`src/rtl/rv_wb_pkg.sv`:
```
// Shared encodings for the writeback unit: request kinds, load funct3 codes, FSM states.
package rv_wb_pkg;

    typedef enum logic [1:0] {
        KindNone = 2'd0,
        KindAlu  = 2'd1,
        KindLoad = 2'd2,
        KindRsvd = 2'd3
    } kind_e;

    localparam logic [2:0] F3Lb  = 3'd0;
    localparam logic [2:0] F3Lh  = 3'd1;
    localparam logic [2:0] F3Lw  = 3'd2;
    localparam logic [2:0] F3Lbu = 3'd4;
    localparam logic [2:0] F3Lhu = 3'd5;

    typedef enum logic {
        StIdle    = 1'b0,
        StWaitMem = 1'b1
    } state_e;

endpackage

```
`src/rtl/load_align.sv`:
```
// Load extraction/extension from an aligned memory word, plus misalignment/illegal detection.
module load_align
    import rv_wb_pkg::*;
(
    input  logic [2:0]  funct3,
    input  logic [1:0]  a,
    input  logic [31:0] mem_rdata,
    output logic [31:0] data,
    output logic        misaligned
);

    logic [7:0]  byte_sel;
    logic [15:0] half_sel;

    assign byte_sel = mem_rdata[{a, 3'b000} +: 8];
    assign half_sel = mem_rdata[{a[1], 4'b0000} +: 16];

    // Select and extend by load type; unknown funct3 codes are reported as illegal
    always_comb begin
        data       = '0;
        misaligned = 1'b0;
        case (funct3)
            F3Lb:  data = {{24{byte_sel[7]}}, byte_sel};
            F3Lbu: data = {24'd0, byte_sel};
            F3Lh: begin
                data       = {{16{half_sel[15]}}, half_sel};
                misaligned = a[0];
            end
            F3Lhu: begin
                data       = {16'd0, half_sel};
                misaligned = a[0];
            end
            F3Lw: begin
                data       = mem_rdata;
                misaligned = (a != 2'd0);
            end
            default: misaligned = 1'b1;
        endcase
    end

endmodule

```
`src/rtl/writeback_unit.sv`:
```
// Writeback stage: retires ALU results directly and waits for memory on loads.
module writeback_unit
    import rv_wb_pkg::*;
#(
    parameter int unsigned CNT_W = 32
) (
    input  logic             clock,
    input  logic             reset,
    input  logic             in_valid,
    output logic             in_ready,
    input  logic [1:0]       in_kind,
    input  logic [4:0]       in_rd,
    input  logic [2:0]       in_funct3,
    input  logic [31:0]      in_result,
    input  logic             mem_rsp_valid,
    input  logic [31:0]      mem_rdata,
    output logic [4:0]       w_address,
    output logic             load,
    output logic [31:0]      w_in,
    output logic             fault,
    output logic [CNT_W-1:0] retired
);

    state_e      state;
    logic [4:0]  rd_q;
    logic [2:0]  funct3_q;
    logic [1:0]  a_q;

    logic [2:0]  align_funct3;
    logic [1:0]  align_a;
    logic [31:0] align_data;
    logic        align_misaligned;

    assign in_ready = (state == StIdle);

    // One aligner serves both uses: fault check on the incoming request in IDLE,
    // data extraction from the latched request in WAIT_MEM
    assign align_funct3 = (state == StIdle) ? in_funct3 : funct3_q;
    assign align_a      = (state == StIdle) ? in_result[1:0] : a_q;

    load_align u_load_align (
        .funct3     (align_funct3),
        .a          (align_a),
        .mem_rdata  (mem_rdata),
        .data       (align_data),
        .misaligned (align_misaligned)
    );

    // FSM with registered write port, fault pulse and retire counter
    always_ff @(posedge clock or negedge reset) begin
        if (!reset) begin
            state     <= StIdle;
            load      <= 1'b0;
            fault     <= 1'b0;
            w_address <= '0;
            w_in      <= '0;
            retired   <= '0;
            rd_q      <= '0;
            funct3_q  <= '0;
            a_q       <= '0;
        end else begin
            load  <= 1'b0;
            fault <= 1'b0;
            case (state)
                StIdle: begin
                    if (in_valid) begin
                        retired <= retired + CNT_W'(1);
                        case (in_kind)
                            KindAlu: begin
                                w_address <= in_rd;
                                w_in      <= in_result;
                                load      <= (in_rd != 5'd0);
                            end
                            KindLoad: begin
                                if (align_misaligned) begin
                                    fault <= 1'b1;
                                end else begin
                                    rd_q     <= in_rd;
                                    funct3_q <= in_funct3;
                                    a_q      <= in_result[1:0];
                                    state    <= StWaitMem;
                                end
                            end
                            default: ;
                        endcase
                    end
                end
                StWaitMem: begin
                    if (mem_rsp_valid) begin
                        w_address <= rd_q;
                        w_in      <= align_data;
                        load      <= (rd_q != 5'd0);
                        state     <= StIdle;
                    end
                end
                default: state <= StIdle;
            endcase
        end
    end

endmodule

```
`config.mk`:
```
export PLATFORM = asap7
export DESIGN_NAME = writeback_unit
export DESIGN_NICKNAME = d
export VERILOG_FILES = /design/src/rtl/rv_wb_pkg.sv /design/src/rtl/load_align.sv /design/src/rtl/writeback_unit.sv
export SDC_FILE = /design/constraint.sdc
export NUM_CORES = 1
export LEC_CHECK = 0
export BUFFER_PORTS_ARGS = -buffer_cell BUFx4_ASAP7_75t_R
export CAP_MARGIN = 15
export CORE_UTILIZATION = 56
export CORNER = BC
export CTS_BUF_LIST = BUFx4_ASAP7_75t_R
export DETAILED_ROUTE_END_ITERATION = 7
export PLACE_DENSITY = 0.87
export SYNTH_ARGS = -nofsm -noshare
export SYNTH_HDL_FRONTEND = slang
export SYNTH_SLANG_ARGS = --single-unit
```
`constraint.sdc`:
```
# times in ps, capacitances in fF
create_clock -name clock -period 380 [get_ports clock]
set_input_delay 114 -clock clock [delete_from_list [all_inputs] [get_ports clock]]
set_output_delay 114 -clock clock [all_outputs]
set_load 0.5 [all_outputs]
```
Yosys cells after proc, flatten, opt, wreduce, memory -nomap -nowiden
Cells that the tools add are included.
- register bits after elaboration: 82
- bits of input ports: 78
- output and inout bits: 72
- logic and storage cells: 57
- add/subtract/negate cells: 1
- eq/ne operators: 9
- shifts and indexed selects: 2
- muxes and demuxes: 25
- bitwise gates (word level): 2
- reductions and logical operators: 9
- operators by type and width (cell ; number):
    one-hot mux 32 bit (5 select lines) ; 1
    2-to-1 mux 32 bit ; 3
    one-hot mux 32 bit (2 select lines) ; 1
    adder 32 x 1 -> 32 bit, second input constant ; 1
    indexed part select 32 x 6 -> 16 bit ; 1
    indexed part select 32 x 6 -> 8 bit ; 1
    2-to-1 mux 5 bit ; 3
    2-to-1 mux 1 bit ; 11
    one-hot mux 5 bit (2 select lines) ; 1
    nonzero test 5 bit ; 2
    == test 3 bit, second input constant ; 2
    != test 2 bit, second input constant ; 2
    one-hot mux 1 bit (2 select lines) ; 2
    AND reduction 4 bit ; 1
    OR reduction 2 bit ; 2
    == test 3 x 1 -> 1 bit, second input constant ; 1
    == test 3 x 2 -> 1 bit, second input constant ; 1
    logical NOT 3 bit ; 1
    2-to-1 mux 3 bit ; 1
    one-hot mux 1 bit (3 select lines) ; 1
    AND reduction 3 bit ; 1
    == test 2 x 1 -> 1 bit, second input constant ; 1
    == test 2 bit, second input constant ; 1
    2-to-1 mux 2 bit ; 1
    4 further kinds ; 5

Depth between registers and ports, before layout
Gate-level depths: netlist of run 1.
- depth in word-level cells: 8
- gate-level depth with buffers: 9
- gate-level depth less buffers: 6

Cells and area by module
From an unflattened synthesis of run 1, not the netlist that was laid out.
- cells, all modules: 551
- area total of the unflattened synthesis: 74.635 sq um
- modules (own cells, without submodules) (module ; times used ; cells each ; area each (sq um) ; sequential area each (sq um)):
    writeback_unit ; 1 ; 451 ; 63.452 ; 31.085
    load_align ; 1 ; 100 ; 11.183 ; 0.000

Least setup slack after synthesis of run 1
Ideal clock, no wire load.
- path kind: input -> register
- start point: input port in_result[1]
- end point: register w_in[16]
- library setup time: 15.4 ps
- arrival: 289.9 ps
- required time: 364.6 ps
- path slack: 74.7 ps
- stages: 8
- path buffers: 2
- path through: NAND2x1 > AO21x2 > OA211x2 > OR4x2 > OA211x2 > BUFx6f > BUFx12f > AOI221x1
- longest elaborated chain between the ends: 5
- elaborated cells on any way between the ends: 6
- classes of those cells: 2 x shift; 4 x mux
- RTL lines (element ; line ; RTL):
    start, declared ; writeback_unit.sv:14 ; input logic [31:0] in_result,
    2-to-1 mux 2 bit (*) ; writeback_unit.sv:39 ; assign align_a = (state == StIdle) ? in_result[1:0] : a_q;
    indexed part select 32 x 6 -> 16 bit / indexed part select 32 x 6 -> 8 bit (equally long branches) ; load_align.sv:16, load_align.sv:15 ;
    one-hot mux 32 bit (5 select lines) (*) ; load_align.sv:22 ; case (funct3)
    2-to-1 mux 32 bit (*) ; writeback_unit.sv:89 ; if (mem_rsp_valid) begin
    one-hot mux 32 bit (2 select lines) (*) ; writeback_unit.sv:64 ; case (state)
    end signal, assigned ; writeback_unit.sv:71 ; w_in <= in_result;
    end signal, assigned ; writeback_unit.sv:91 ; w_in <= align_data;
    end, declared ; writeback_unit.sv:19 ; output logic [31:0] w_in,
Mark *: on every way between the ends. The rest lies on a longest branch, timed or not. The select of a mux whose other input is x is not followed.
A chain may end at the register's enable or synchronous reset.

Worst setup path in the final report of run 1
- start point: register state
- end point: register w_in[16]
- longest elaborated chain between the ends: 5
- elaborated cells on any way between the ends: 17
- classes of those cells: 7 x eq/ne; 2 x shift; 5 x mux; 1 x bitwise; 2 x reduce/logical
- RTL lines (element ; line ; RTL):
    start, declared ; writeback_unit.sv:24 ; state_e state;
    start signal, assigned ; writeback_unit.sv:52 ; state <= StIdle;
    start signal, assigned ; writeback_unit.sv:81 ; state <= StWaitMem;
    start signal, assigned ; writeback_unit.sv:93 ; state <= StIdle;
    2-to-1 mux 2 bit / 2-to-1 mux 3 bit (equally long branches) ; writeback_unit.sv:39, writeback_unit.sv:38 ;
    indexed part select 32 x 6 -> 16 bit, or another cell as far along ; load_align.sv:16 ; assign half_sel = mem_rdata[{a[1], 4'b0000} +: 16];
    one-hot mux 32 bit (5 select lines) ; load_align.sv:22 ;
    2-to-1 mux 32 bit ; writeback_unit.sv:89 ;
    one-hot mux 32 bit (2 select lines) ; writeback_unit.sv:64 ;
Parallel ways exist; a longest one is shown, timed or not. The select of a mux whose other input is x is not followed.

==> flow_summary_export.csv, run 1 <==
group,metric,value,unit
synth,synth_area_leaders,"DFFASRHQNx1, AOI221x1, INVx1",
sta,period_share,83.4,%
synth,synthSimpleGateAreaFrac,18.5,%
setup_path,r2r_slack,63,ps
synth,syn_area_per_cell,0.140,µm²
place,dp_hpwl,1.35,mm
setup_path,worstPathRequired,414,ps
setup_path,crit_type,"reg2reg",
sta,clock.fmax,3.16,GHz
synth,ys_async_sr_fraction,100,%
floorplanning,num_io_pins,150,
pwr,max-vdd-ir-drop,0.00395,V
sta,final.setup.tns,0,ps
synth,synth_top_area_cell,"DFFASRHQNx1",
min_path,worstHoldPathType,"reg2reg",
synth,ys_seq_area_share,42.8,%
cts,cts_sinks,82,
synth,synth_xor_area_share,5.74,%
cts,cts_tree,"built",
final_layout,area_growth,29.4,%
route,first_pass_iters,4,
global_route,grt_max_degree,83,
final_layout,fillers,638,
route,drt-initial-drc-count,186,
floorplanning,rows,41,
cts,cts_buffers,9,
sta,rsz0062_at_grt,"no",
global_route,grt_pass1_vias,5467,
route,vias_per_cell,7.07,
route,finalWirelength,1.71,mm
setup_path,arrival,351,ps
cts,cts_setup_buffers,0,
min_path,min_path_cells,1,
synth,syn-cell-area,72.7,µm²
final_layout,instances_no_fill,830,
place,gp_congestion,0.565,
sta,hold_viol,0,
final_layout,diodes,0,
floorplanning,die_h,13.4,µm
pwr,power_density,10900,nW/µm²
floorplanning,coreArea,126,µm²
sta,finalClockSkew,3.16,ps
pwr,p_leak,49.0,nW
synth,yosysTopAreaCellShare,42.8,%
synth,yosysWarningCount,1,
place,port_buffers,149,
route,wl_per_cell,2.06,µm
route,vias,5869,
sta,worst_pin_slew,186,ps
route,ant_nets,0,
synth,ys_types,33,
cts,cts_resized,0,
run,maxCapViolations,0,
cts,holdBufCountCts,0,
final_layout,drive_above_1_share,32.9,%
cts,htree_levels,3,
synth,syn_inst,520,
cts,clk_pin_slew,21,ps
floorplanning,fp.dieW,13.4,µm
setup_path,end_kind,"flop",
sta,min_period,317,ps
cts,clock_path_buffers,2,
synth,synth_comb_area_leader,"compound AO/OA/AOI/OAI gates",
route,drc,0,
run_status,outcome,"completed",
sta,slew_violations,0,
global_route,grt_first_pass_wirelength,2.72,mm
place,dp.cells,814,
floorplanning,die-area,179,µm²
sta,final-setup-viol-count,0,
global_route,track_usage,11.8,%
setup_path,r2r_cells,6,
synth,ys.flop_type,"DFFASRHQNx1",
setup_path,start_kind,"flop",
setup_path,worstPathMaxFanout,16,
floorplanning,start_util,57.9,%
synth,ys_seq_elements,82,
final_layout,fin_nets,821,
global_route,gr-total-overflow,0,
synth,synth_adder_area_share,0,%
cts,root_buffer,"BUFx4",
sta,relSlewSlack,41.9,%
synth,synth-compound-area-share,22.7,%
cts,clk_latency,49,ps
==> cell usage after synthesis (all sizes together) (3+ instances only) <==
master	instances
INV	115
DFFASRHQN	82
NAND2	53
AND3	29
AOI221	28
BUF	28
XNOR2	26
OR3	22
AO21	18
OAI21	16
AND2	14
OA211	14
AO221	11
OAI22	11
OR4	11
AOI21	8
NOR2	8
OA21	7
OR2	5
OR5	4
AO32	3
==> sequential cells by signal, indices dropped and copies added, names as in the netlist <==
| register | cells |
|---|---|
| state | 1 |
| a_q | 2 |
| w_in | 32 |
| funct3_q | 3 |
| rd_q | 5 |
| fault | 1 |
| load | 1 |
| retired | 32 |
| w_address | 5 |
==> worst paths after layout <==
path | from | endpoint
worst max-delay path | state$_DFF_PN0_ | w_in[16]$_DFFE_PN0P_
worst min-delay path | w_in[12]$_DFFE_PN0P_ | w_in[12]$_DFFE_PN0P_
worst max register to register | state$_DFF_PN0_ | w_in[16]$_DFFE_PN0P_
worst min register to register | w_in[12]$_DFFE_PN0P_ | w_in[12]$_DFFE_PN0P_
max in group asynchronous | reset | retired[4]$_DFFE_PN0P_
min in group asynchronous | reset | retired[27]$_DFFE_PN0P_
==> kinds of logic after synthesis <==
group | after synthesis
buffers and inverters | 143
xor gates and xnor gates | 26
AOI/OAI and AO/OA | 119
and+or+nand+nor | 149
DFF | 82
other | 1
==> layer usage <==
metal | wire [µm] | up-vias | global-route usage [%]
M3 | 821 | 492 | 22.5
M6 | 0 | 0 | 0
M2 | 559 | 3149 | 27.3
M1 | - | 2110 | -
M7 | 0 | - | 0
M4 | 207 | 118 | 2.79
M5 | 124 | 0 | 5.92
==> cells in the final DEF (no fill, tap or decap), types with 10 or more instances in the layout <==
cell         instances
OA211x2             14
NAND2x1             52
AND2x2              14
BUFx3               10
XNOR2x2             26
AO221x1             11
AND3x1              29
OAI21x1             16
DFFASRHQNx1         82
BUFx4              158
TIEHIx1             82
OAI22x1             11
AO21x1              17
AOI221x1            28
INVx1              115
OR4x1               10
OR3x1               22
==> per-stage QoR <==
| stage | worst slack [ps] | utilization, % | instance area [µm²] | power [W] | hold slack, ps |
|---|---|---|---|---|---|
| CTS | 68.5 | 74.9 | 94.0 | 0.00102 | 38.5 |
| detailed placement | 41.0 | 73.5 | 92.3 | 0.000830 | 38.4 |
| finish | 63.2 | 74.9 | 94.0 | 0.00102 | 38.4 |
| floorplan | 74.7 | - | 76.2 | 0.000653 | 36.9 |
| global placement | 47.6 | 73.5 | 92.3 | 0.000822 | 38.0 |
| global route | 52.3 | 74.9 | 94.0 | 0.00105 | 39.2 |
==> report_power, final <==
| part | total [W] | internal (W) | switching [W] |
|---|---|---|---|
| sequential | 0.000449 | 0.000379 | 0.0000700 |
| combinational | 0.000373 | 0.000219 | 0.000154 |
| clock | 0.000199 | 0.0000699 | 0.000129 |
| total | 0.00102 | 0.000667 | 0.000354 |
==> critical path, cell delays in order, from the launching register on <==
cell and delay (ps):
DFFASRHQNx1 78, INVx1 48, OR3x1 37, AND2x2 20, OR4x2 38, OA211x2 51, AOI221x1 19
==> cell type report <==
| cell class | count | area, µm² | area share (%) |
|---|---|---|---|
| multi-input cells | 294 | 34.1 | 36.2 |
| flip-flops and latches | 82 | 31.1 | 33.1 |
| repair buffers | 159 | 16.1 | 17.1 |
| inverters | 115 | 5.03 | 5.35 |
| tie cells | 82 | 3.59 | 3.81 |
| well taps | 82 | 2.39 | 2.54 |
| clock buffers | 9 | 0.919 | 0.977 |
| clock inverters | 7 | 0.860 | 0.915 |
Power figures use the tool's default switching activity.
==> run 2, diff against run 1 <==
ABC_AREA = 1   (was unset)
CORE_UTILIZATION = 58   (was 56)
PLACE_DENSITY = 0.88   (was 0.87)
clock period = 310 ps   (was 380 ps; I/O delays follow)
==> run 2 against run 1 <==
Net effect:
- cell area is 21% higher
- power grew 53%
- setup slack worse by 27 ps
- hold slack gained 2.6 ps
- highest routed layer unchanged
- cell count is 28% higher
- sequential power grew 33%
- critical path type unchanged
- global-route usage decreased by 0.54 points
==> flow_summary_export.csv, run 2 <==
group,metric,value,unit
global_route,gr-total-overflow,0,
sta,finalClockSkew,3.00,ps
cts,clk_pin_slew,19,ps
synth,syn_inst,742,
setup_path,worst_path_largest_cell_delay,48,ps
floorplanning,start_util,59.1,%
sta,worst_pin_slew,281,ps
final_layout,final_common_cell,"BUFx4",
cts,cts_setup_buffers,0,
floorplanning,num_io_pins,150,
cts,cts_tree,"built",
sta,layout_setup_ws,36.0,ps
sta,final-setup-viol-count,0,
cts,holdBufCountCts,0,
floorplanning,rows,46,
global_route,track_usage,11.3,%
final_layout,fillers,881,
floorplanning,fp.dieW,14.6,µm
setup_path,cpLargestDelayFamily,"simple AND/OR/NAND/NOR gates",
setup_path,cpMaxStageDelayCell,"DFFASRHQNx1",
synth,ys_async_sr_fraction,100,%
setup_path,arrival,309,ps
route,m3_length,927,µm
cts,clock_path_buffers,2,
route,ant_nets,0,
setup_path,r2r_slack,36,ps
place,gp_congestion,0.570,
cts,htree_levels,3,
synth,ys_seq_area_share,33.8,%
synth,ys_seq_elements,82,
cts,clk_latency,49,ps
synth,synth_comb_area_leader,"simple AND/OR/NAND/NOR gates",
final_layout,diodes,0,
sta,clock.fmax,3.65,GHz
min_path,hold_start,"a_q[1]$_DFFE_PN0P_",
setup_path,crit_chain,"BUFx6f > NAND2x1 > INVx1 > NOR2x2 > NOR2x1 > NOR2x1 > INVx1 > NOR2x2 > NOR3x1 > OAI21x1",
min_path,worstHoldPathType,"reg2reg",
setup_path,worstPathMaxFanout,35,
synth,synth-compound-area-share,20.4,%
synth,syn_area_per_cell,0.124,µm²
setup_path,worstPathRequired,345,ps
synth,synth_top_area_cell,"DFFASRHQNx1",
global_route,grt_max_degree,83,
sta,hold_viol,0,
synth,yosysWarningCount,1,
pwr,power_density,13800,nW/µm²
run_status,outcome,"completed",
cts,cts_resized,0,
run,maxCapViolations,0,
global_route,grt_first_pass_wirelength,3.09,mm
sta,relSlewSlack,12.0,%
synth,synth_area_leaders,"DFFASRHQNx1, NAND2x1, OAI21x1",
setup_path,start_kind,"flop",
route,first_pass_iters,4,
cts,cts_buffers,9,
sta,final.setup.tns,0,ps
final_layout,final_cell_mix,"BUFx4, NAND2x1, INVx1",
route,vias_per_cell,6.40,
synth,yosysMostFrequentCell,"NAND2x1",
synth,ys_types,27,
sta,slew_violations,0,
final_layout,area_growth,23.5,%
synth,synth_xor_area_share,3.49,%
cts,cts_sinks,82,
synth,yosysTopAreaCellShare,33.8,%
synth,netlist_top_cells_count,"NAND2x1, INVx1, NOR2x1",
final_layout,multi_input_area,52.7,µm²
place,dp_hpwl,1.51,mm
synth,synthSimpleGateAreaFrac,33.4,%
final_layout,top_regs,"retired x32, w_in x32",
sta,rsz0062_at_grt,"no",
setup_path,crit_type,"reg2reg",
final_layout,fin_nets,1044,
setup_path,r2r_start,"state$_DFF_PN0_",
route,drt-initial-drc-count,107,
floorplanning,die-area,213,µm²
pwr,p_leak,59.4,nW
route,drt-m2-wl,660,µm
setup_path,critPathBufInv,3,
route,vias,6801,
route,dr_wl_m4,204,µm
sta,period_share,88.4,%
place,port_buffers,149,
route,wl_per_cell,1.79,µm
floorplanning,coreArea,156,µm²
route,finalWirelength,1.91,mm
cts,root_buffer,"BUFx4",
setup_path,critical_path.startpoint,"state$_DFF_PN0_",
final_layout,drive_above_1_share,23.3,%
global_route,grt_pass1_vias,6544,
route,drc,0,
place,pre_cts_slack,26.8,ps
synth,ys.flop_type,"DFFASRHQNx1",
final_layout,seqCellArea,31.1,µm²
synth,synth_adder_area_share,0,%
synth,syn-cell-area,92.0,µm²
pwr,max-vdd-ir-drop,0.00355,V
floorplanning,die_h,14.6,µm
setup_path,end_kind,"flop",
sta,min_period,274,ps
-- run 2: cell count changes in the layout (fill, tap and decap cells not counted), moves of 12 or more --
cell      previous run  this run
OAI21x1             16        86
XNOR2x2             26         0
NAND2x1             52       141
NOR2x1               8       110
NOR3x1               0        25
AND3x1              29        17
XOR2x2               0        20
OR3x1               22         0
OA211x2             14         1
AOI21x1              8        51
AOI221x1            28         0
-- run 2: cell type report --
| type | instances | share of cell area [%] |
|---|---|---|
| clock inverters | 6 | 0.629 |
| tie cells | 82 | 3.16 |
| repair buffers | 163 | 14.7 |
| flip-flops and latches | 82 | 27.4 |
| well taps | 92 | 2.36 |
| multi-input cells | 508 | 46.4 |
| clock buffers | 9 | 0.809 |
| inverters | 120 | 4.63 |
-- run 2: path summary, 6_finish.rpt --
kind | endpoint | cells after the start
min in group asynchronous | w_in[6]$_DFFE_PN0P_ | 1
max in group asynchronous | retired[10]$_DFFE_PN0P_ | 1
setup / recovery | w_in[16]$_DFFE_PN0P_ | 10
setup reg to reg | w_in[16]$_DFFE_PN0P_ | 10
hold / removal | a_q[1]$_DFFE_PN0P_ | 1
hold reg to reg | a_q[1]$_DFFE_PN0P_ | 1
-- run 2: logic make-up (layout without fill, tap and decap cells) --
group / after synthesis / count (layout)
and+or+nand+nor: 322 / 322
AOI/OAI and AO/OA: 166 / 166
buffers and inverters: 151 / 298
DFF: 82 / 82
xor gates and xnor gates: 20 / 20
other: 1 / 82
-- run 2: where the power goes --
part / leakage (nW) / internal, W / switching [W]
Sequential: 9.44 / 0.000500 / 0.0000976
Combinational: 48.9 / 0.000365 / 0.000370
Clock: 1.06 / 0.0000814 / 0.000152
-- run 2: through the flow --
| step | total power, W | instance area, µm² | util [%] | instances | hold slack, ps |
|---|---|---|---|---|---|
| final | 0.00157 | 114 | 73.0 | 1062 | 41.0 |
| after global routing | 0.00162 | 114 | 73.0 | 1062 | 42.2 |
| after CTS | 0.00157 | 114 | 73.0 | 1062 | 41.1 |
| after detailed placement | 0.00134 | 112 | 72.0 | 1047 | 41.0 |
| after global placement | 0.00134 | 112 | 72.0 | 1047 | 39.5 |
| after floorplan | 0.00108 | 95.6 | - | 823 | 38.5 |
-- run 2: metal layers --
metal | vias up | share of wire (%) | global-route usage [%]
M1 | 2670 | - | -
M2 | 3592 | 35 | 24.8
M3 | 436 | 49 | 22.3
M4 | 103 | 11 | 3.12
M5 | 0 | 6.0 | 5.07
M6 | 0 | 0 | 0
M7 | - | 0 | 0
==> run 3, diff against run 2 <==
SYNTH_HIERARCHICAL = 1   (was unset)
SYNTH_MINIMUM_KEEP_SIZE = 0   (was unset)
==> run 3 against run 2 <==
Net effect:
- synthesized area down 0.84%
- hold slack better by 6.5 ps
- sequential power down 5.0%
- via count down 3.0%
- clock power down 4%
- sequential share of layout area up 0.43 points
- first-iteration DRC count up 51%
- maximum frequency down 3.3%
- global-route usage down 0.26 points
- wire length down 2.8%
- combinational power down 5.0%
- die area down 0.72%
==> flow_summary_export.csv, run 3 <==
group,metric,value,unit
cts,cts_resized,0,
synth,ys_types,31,
setup_path,worstPathRequired,346,ps
route,finalWirelength,1.85,mm
sta,clock.fmax,3.53,GHz
place,dp.cells,1009,
sta,hold_viol,0,
min_path,min_path_cells,1,
global_route,gr-total-overflow,0,
floorplanning,rows,46,
cts,root_buffer,"BUFx4",
floorplanning,fp.dieW,14.5,µm
setup_path,end_kind,"flop",
setup_path,worstPathMaxFanout,38,
run,maxCapViolations,0,
sta,relSlewSlack,26.4,%
global_route,grt_first_pass_wirelength,2.97,mm
setup_path,critPathBufInv,3,
place,port_buffers,149,
setup_path,r2r_slack,27,ps
synth,yosysMostFrequentCell,"NOR2x1",
cts,cts_buffers,9,
route,vias_per_cell,6.44,
route,ant_nets,0,
place,gp_congestion,0.570,
final_layout,instances_no_fill,1025,
floorplanning,die_h,14.5,µm
sta,final-setup-viol-count,0,
route,wl_per_cell,1.81,µm
sta,period_share,91.4,%
synth,ys.flop_type,"DFFASRHQNx1",
route,drc,0,
cts,cts_sinks,82,
floorplanning,coreArea,155,µm²
min_path,worstHoldPathType,"reg2reg",
final_layout,final_common_cell,"BUFx4",
final_layout,diodes,0,
global_route,grt_max_degree,83,
cts,holdBufCountCts,0,
sta,layout_setup_ws,26.5,ps
floorplanning,start_util,58.9,%
cts,cts_setup_buffers,0,
global_route,grt_pass1_vias,6142,
synth,syn_inst,703,
run_status,outcome,"completed",
cts,cts_tree,"built",
synth,ys_async_sr_fraction,100,%
route,first_pass_iters,4,
synth,yosysTopAreaCellShare,34.1,%
final_layout,area_growth,22.6,%
min_path,min_to,"retired[9]$_DFFE_PN0P_",
pwr,p_total,0.00149,W
sta,finalClockSkew,3.25,ps
synth,synth_top_area_cell,"DFFASRHQNx1",
final_layout,final_cell_mix,"BUFx4, NOR2x1, NAND2x1",
synth,syn_area_per_cell,0.130,µm²
cts,clk_latency,49,ps
pwr,power_density,13300,nW/µm²
cts,htree_levels,3,
route,drt-initial-drc-count,162,
setup_path,worst_path_largest_cell_delay,51,ps
pwr,p_leak,63.9,nW
min_path,hold_start,"retired[9]$_DFFE_PN0P_",
final_layout,top_regs,"retired x32, w_in x32",
synth,ys_seq_area_share,34.1,%
final_layout,fillers,802,
cts,clk_pin_slew,19,ps
synth,synth_area_leaders,"DFFASRHQNx1, NOR2x1, NAND2x1",
synth,yosysWarningCount,33,
sta,rsz0062_at_grt,"no",
setup_path,crit_type,"reg2reg",
sta,min_period,283,ps
floorplanning,die-area,211,µm²
setup_path,r2r_cells,11,
route,vias,6599,
setup_path,crit_chain,"BUFx6f > AND2x2 > AO21x1 > INVx5 > NAND2x1 > AOI21x1 > NAND2x2 > BUFx6f > NAND3x2 > AO21x1 > AO21x2",
setup_path,timing.rr.end,"w_in[18]$_DFFE_PN0P_",
global_route,track_usage,11.0,%
floorplanning,num_io_pins,150,
setup_path,r2r_start,"state$_DFF_PN0_",
setup_path,arrival,319,ps
place,pre_cts_slack,-0.119,ps
final_layout,drive_above_1_share,35.4,%
sta,slew_violations,0,
place,dp_hpwl,1.49,mm
setup_path,cpLargestDelayFamily,"compound AO/OA/AOI/OAI gates",
setup_path,start_kind,"flop",
sta,worst_pin_slew,236,ps
synth,ys_seq_elements,82,
synth,syn-cell-area,91.2,µm²
pwr,max-vdd-ir-drop,0.00403,V
synth,netlist_top_cells_count,"NOR2x1, NAND2x1, INVx1",
setup_path,cpMaxStageDelayCell,"DFFASRHQNx1",
final_layout,fin_nets,1006,
cts,clock_path_buffers,2,
## run 3: cell types whose count changed after synthesis, sizes merged, moves of 5 or more
cell / before / now
OAI21: 86 / 12
AND2: 14 / 55
AND3: 17 / 5
AOI21: 51 / 9
NOR2: 113 / 118
NOR3: 25 / 6
AO21: 19 / 90
INV: 120 / 102
OA21: 7 / 12
AOI22: 1 / 9
NAND3: 5 / 30
NAND2: 143 / 114
## run 3: cells by family after synthesis
family	share of synthesized area [%]
AO/OA/AOI/OAI	14.6
XOR/XNOR	4.04
buffers and inverters	9.35
flip-flops	34.1
other	0.0479
AND/OR/NAND/NOR	37.9
## run 3: worst max path at each step
stage                               start                    to  slack (ps)  cells after the start
after global placement       in_result[1]  w_in[18]$_DFFE_PN0P_           4                     11
after global routing      state$_DFF_PN0_  w_in[18]$_DFFE_PN0P_          13                     11
after CTS                 state$_DFF_PN0_  w_in[18]$_DFFE_PN0P_          22                     11
final                     state$_DFF_PN0_  w_in[18]$_DFFE_PN0P_          27                     11
after floorplan           state$_DFF_PN0_  w_in[24]$_DFFE_PN0P_          19                     13
after detailed placement     in_result[1]  w_in[18]$_DFFE_PN0P_        -0.1                     11
## run 3: area by class of cell
class	count	area, µm²	share of cell area [%]
inverters	102	4.61	4.12
multi-input cells	488	51.6	46.1
well taps	92	2.68	2.40
clock buffers	9	0.919	0.821
tie cells	82	3.59	3.21
repair buffers	163	16.9	15.1
flip-flops and latches	82	31.1	27.8
clock inverters	7	0.467	0.417
## run 3: power by group
group          switching, W  internal [W]
clock              0.000145     0.0000789
combinational      0.000316      0.000382
sequential        0.0000951      0.000472
## run 3: metal layers
layer  part of all wire (%)  GRT usage [%]  wire length [µm]
M3                       47           21.3               872
M7                        0              0                 0
M5                      6.2           5.03               114
M4                       11           2.63               205
M6                        0              0                 0
M2                       36           25.1               658
## run 3: through the flow
step	TNS [ps]	instance area [µm²]	hold WS, ps	utilization (%)
6_report	0	112	47.5	72.2
2_1_floorplan	0	94.8	44.9	-
5_1_grt	0	112	49.4	72.2
4_1_cts	0	112	47.7	72.2
3_3_place_gp	0	110	47.3	71.3
3_5_place_dp	-0.119	110	47.5	71.3
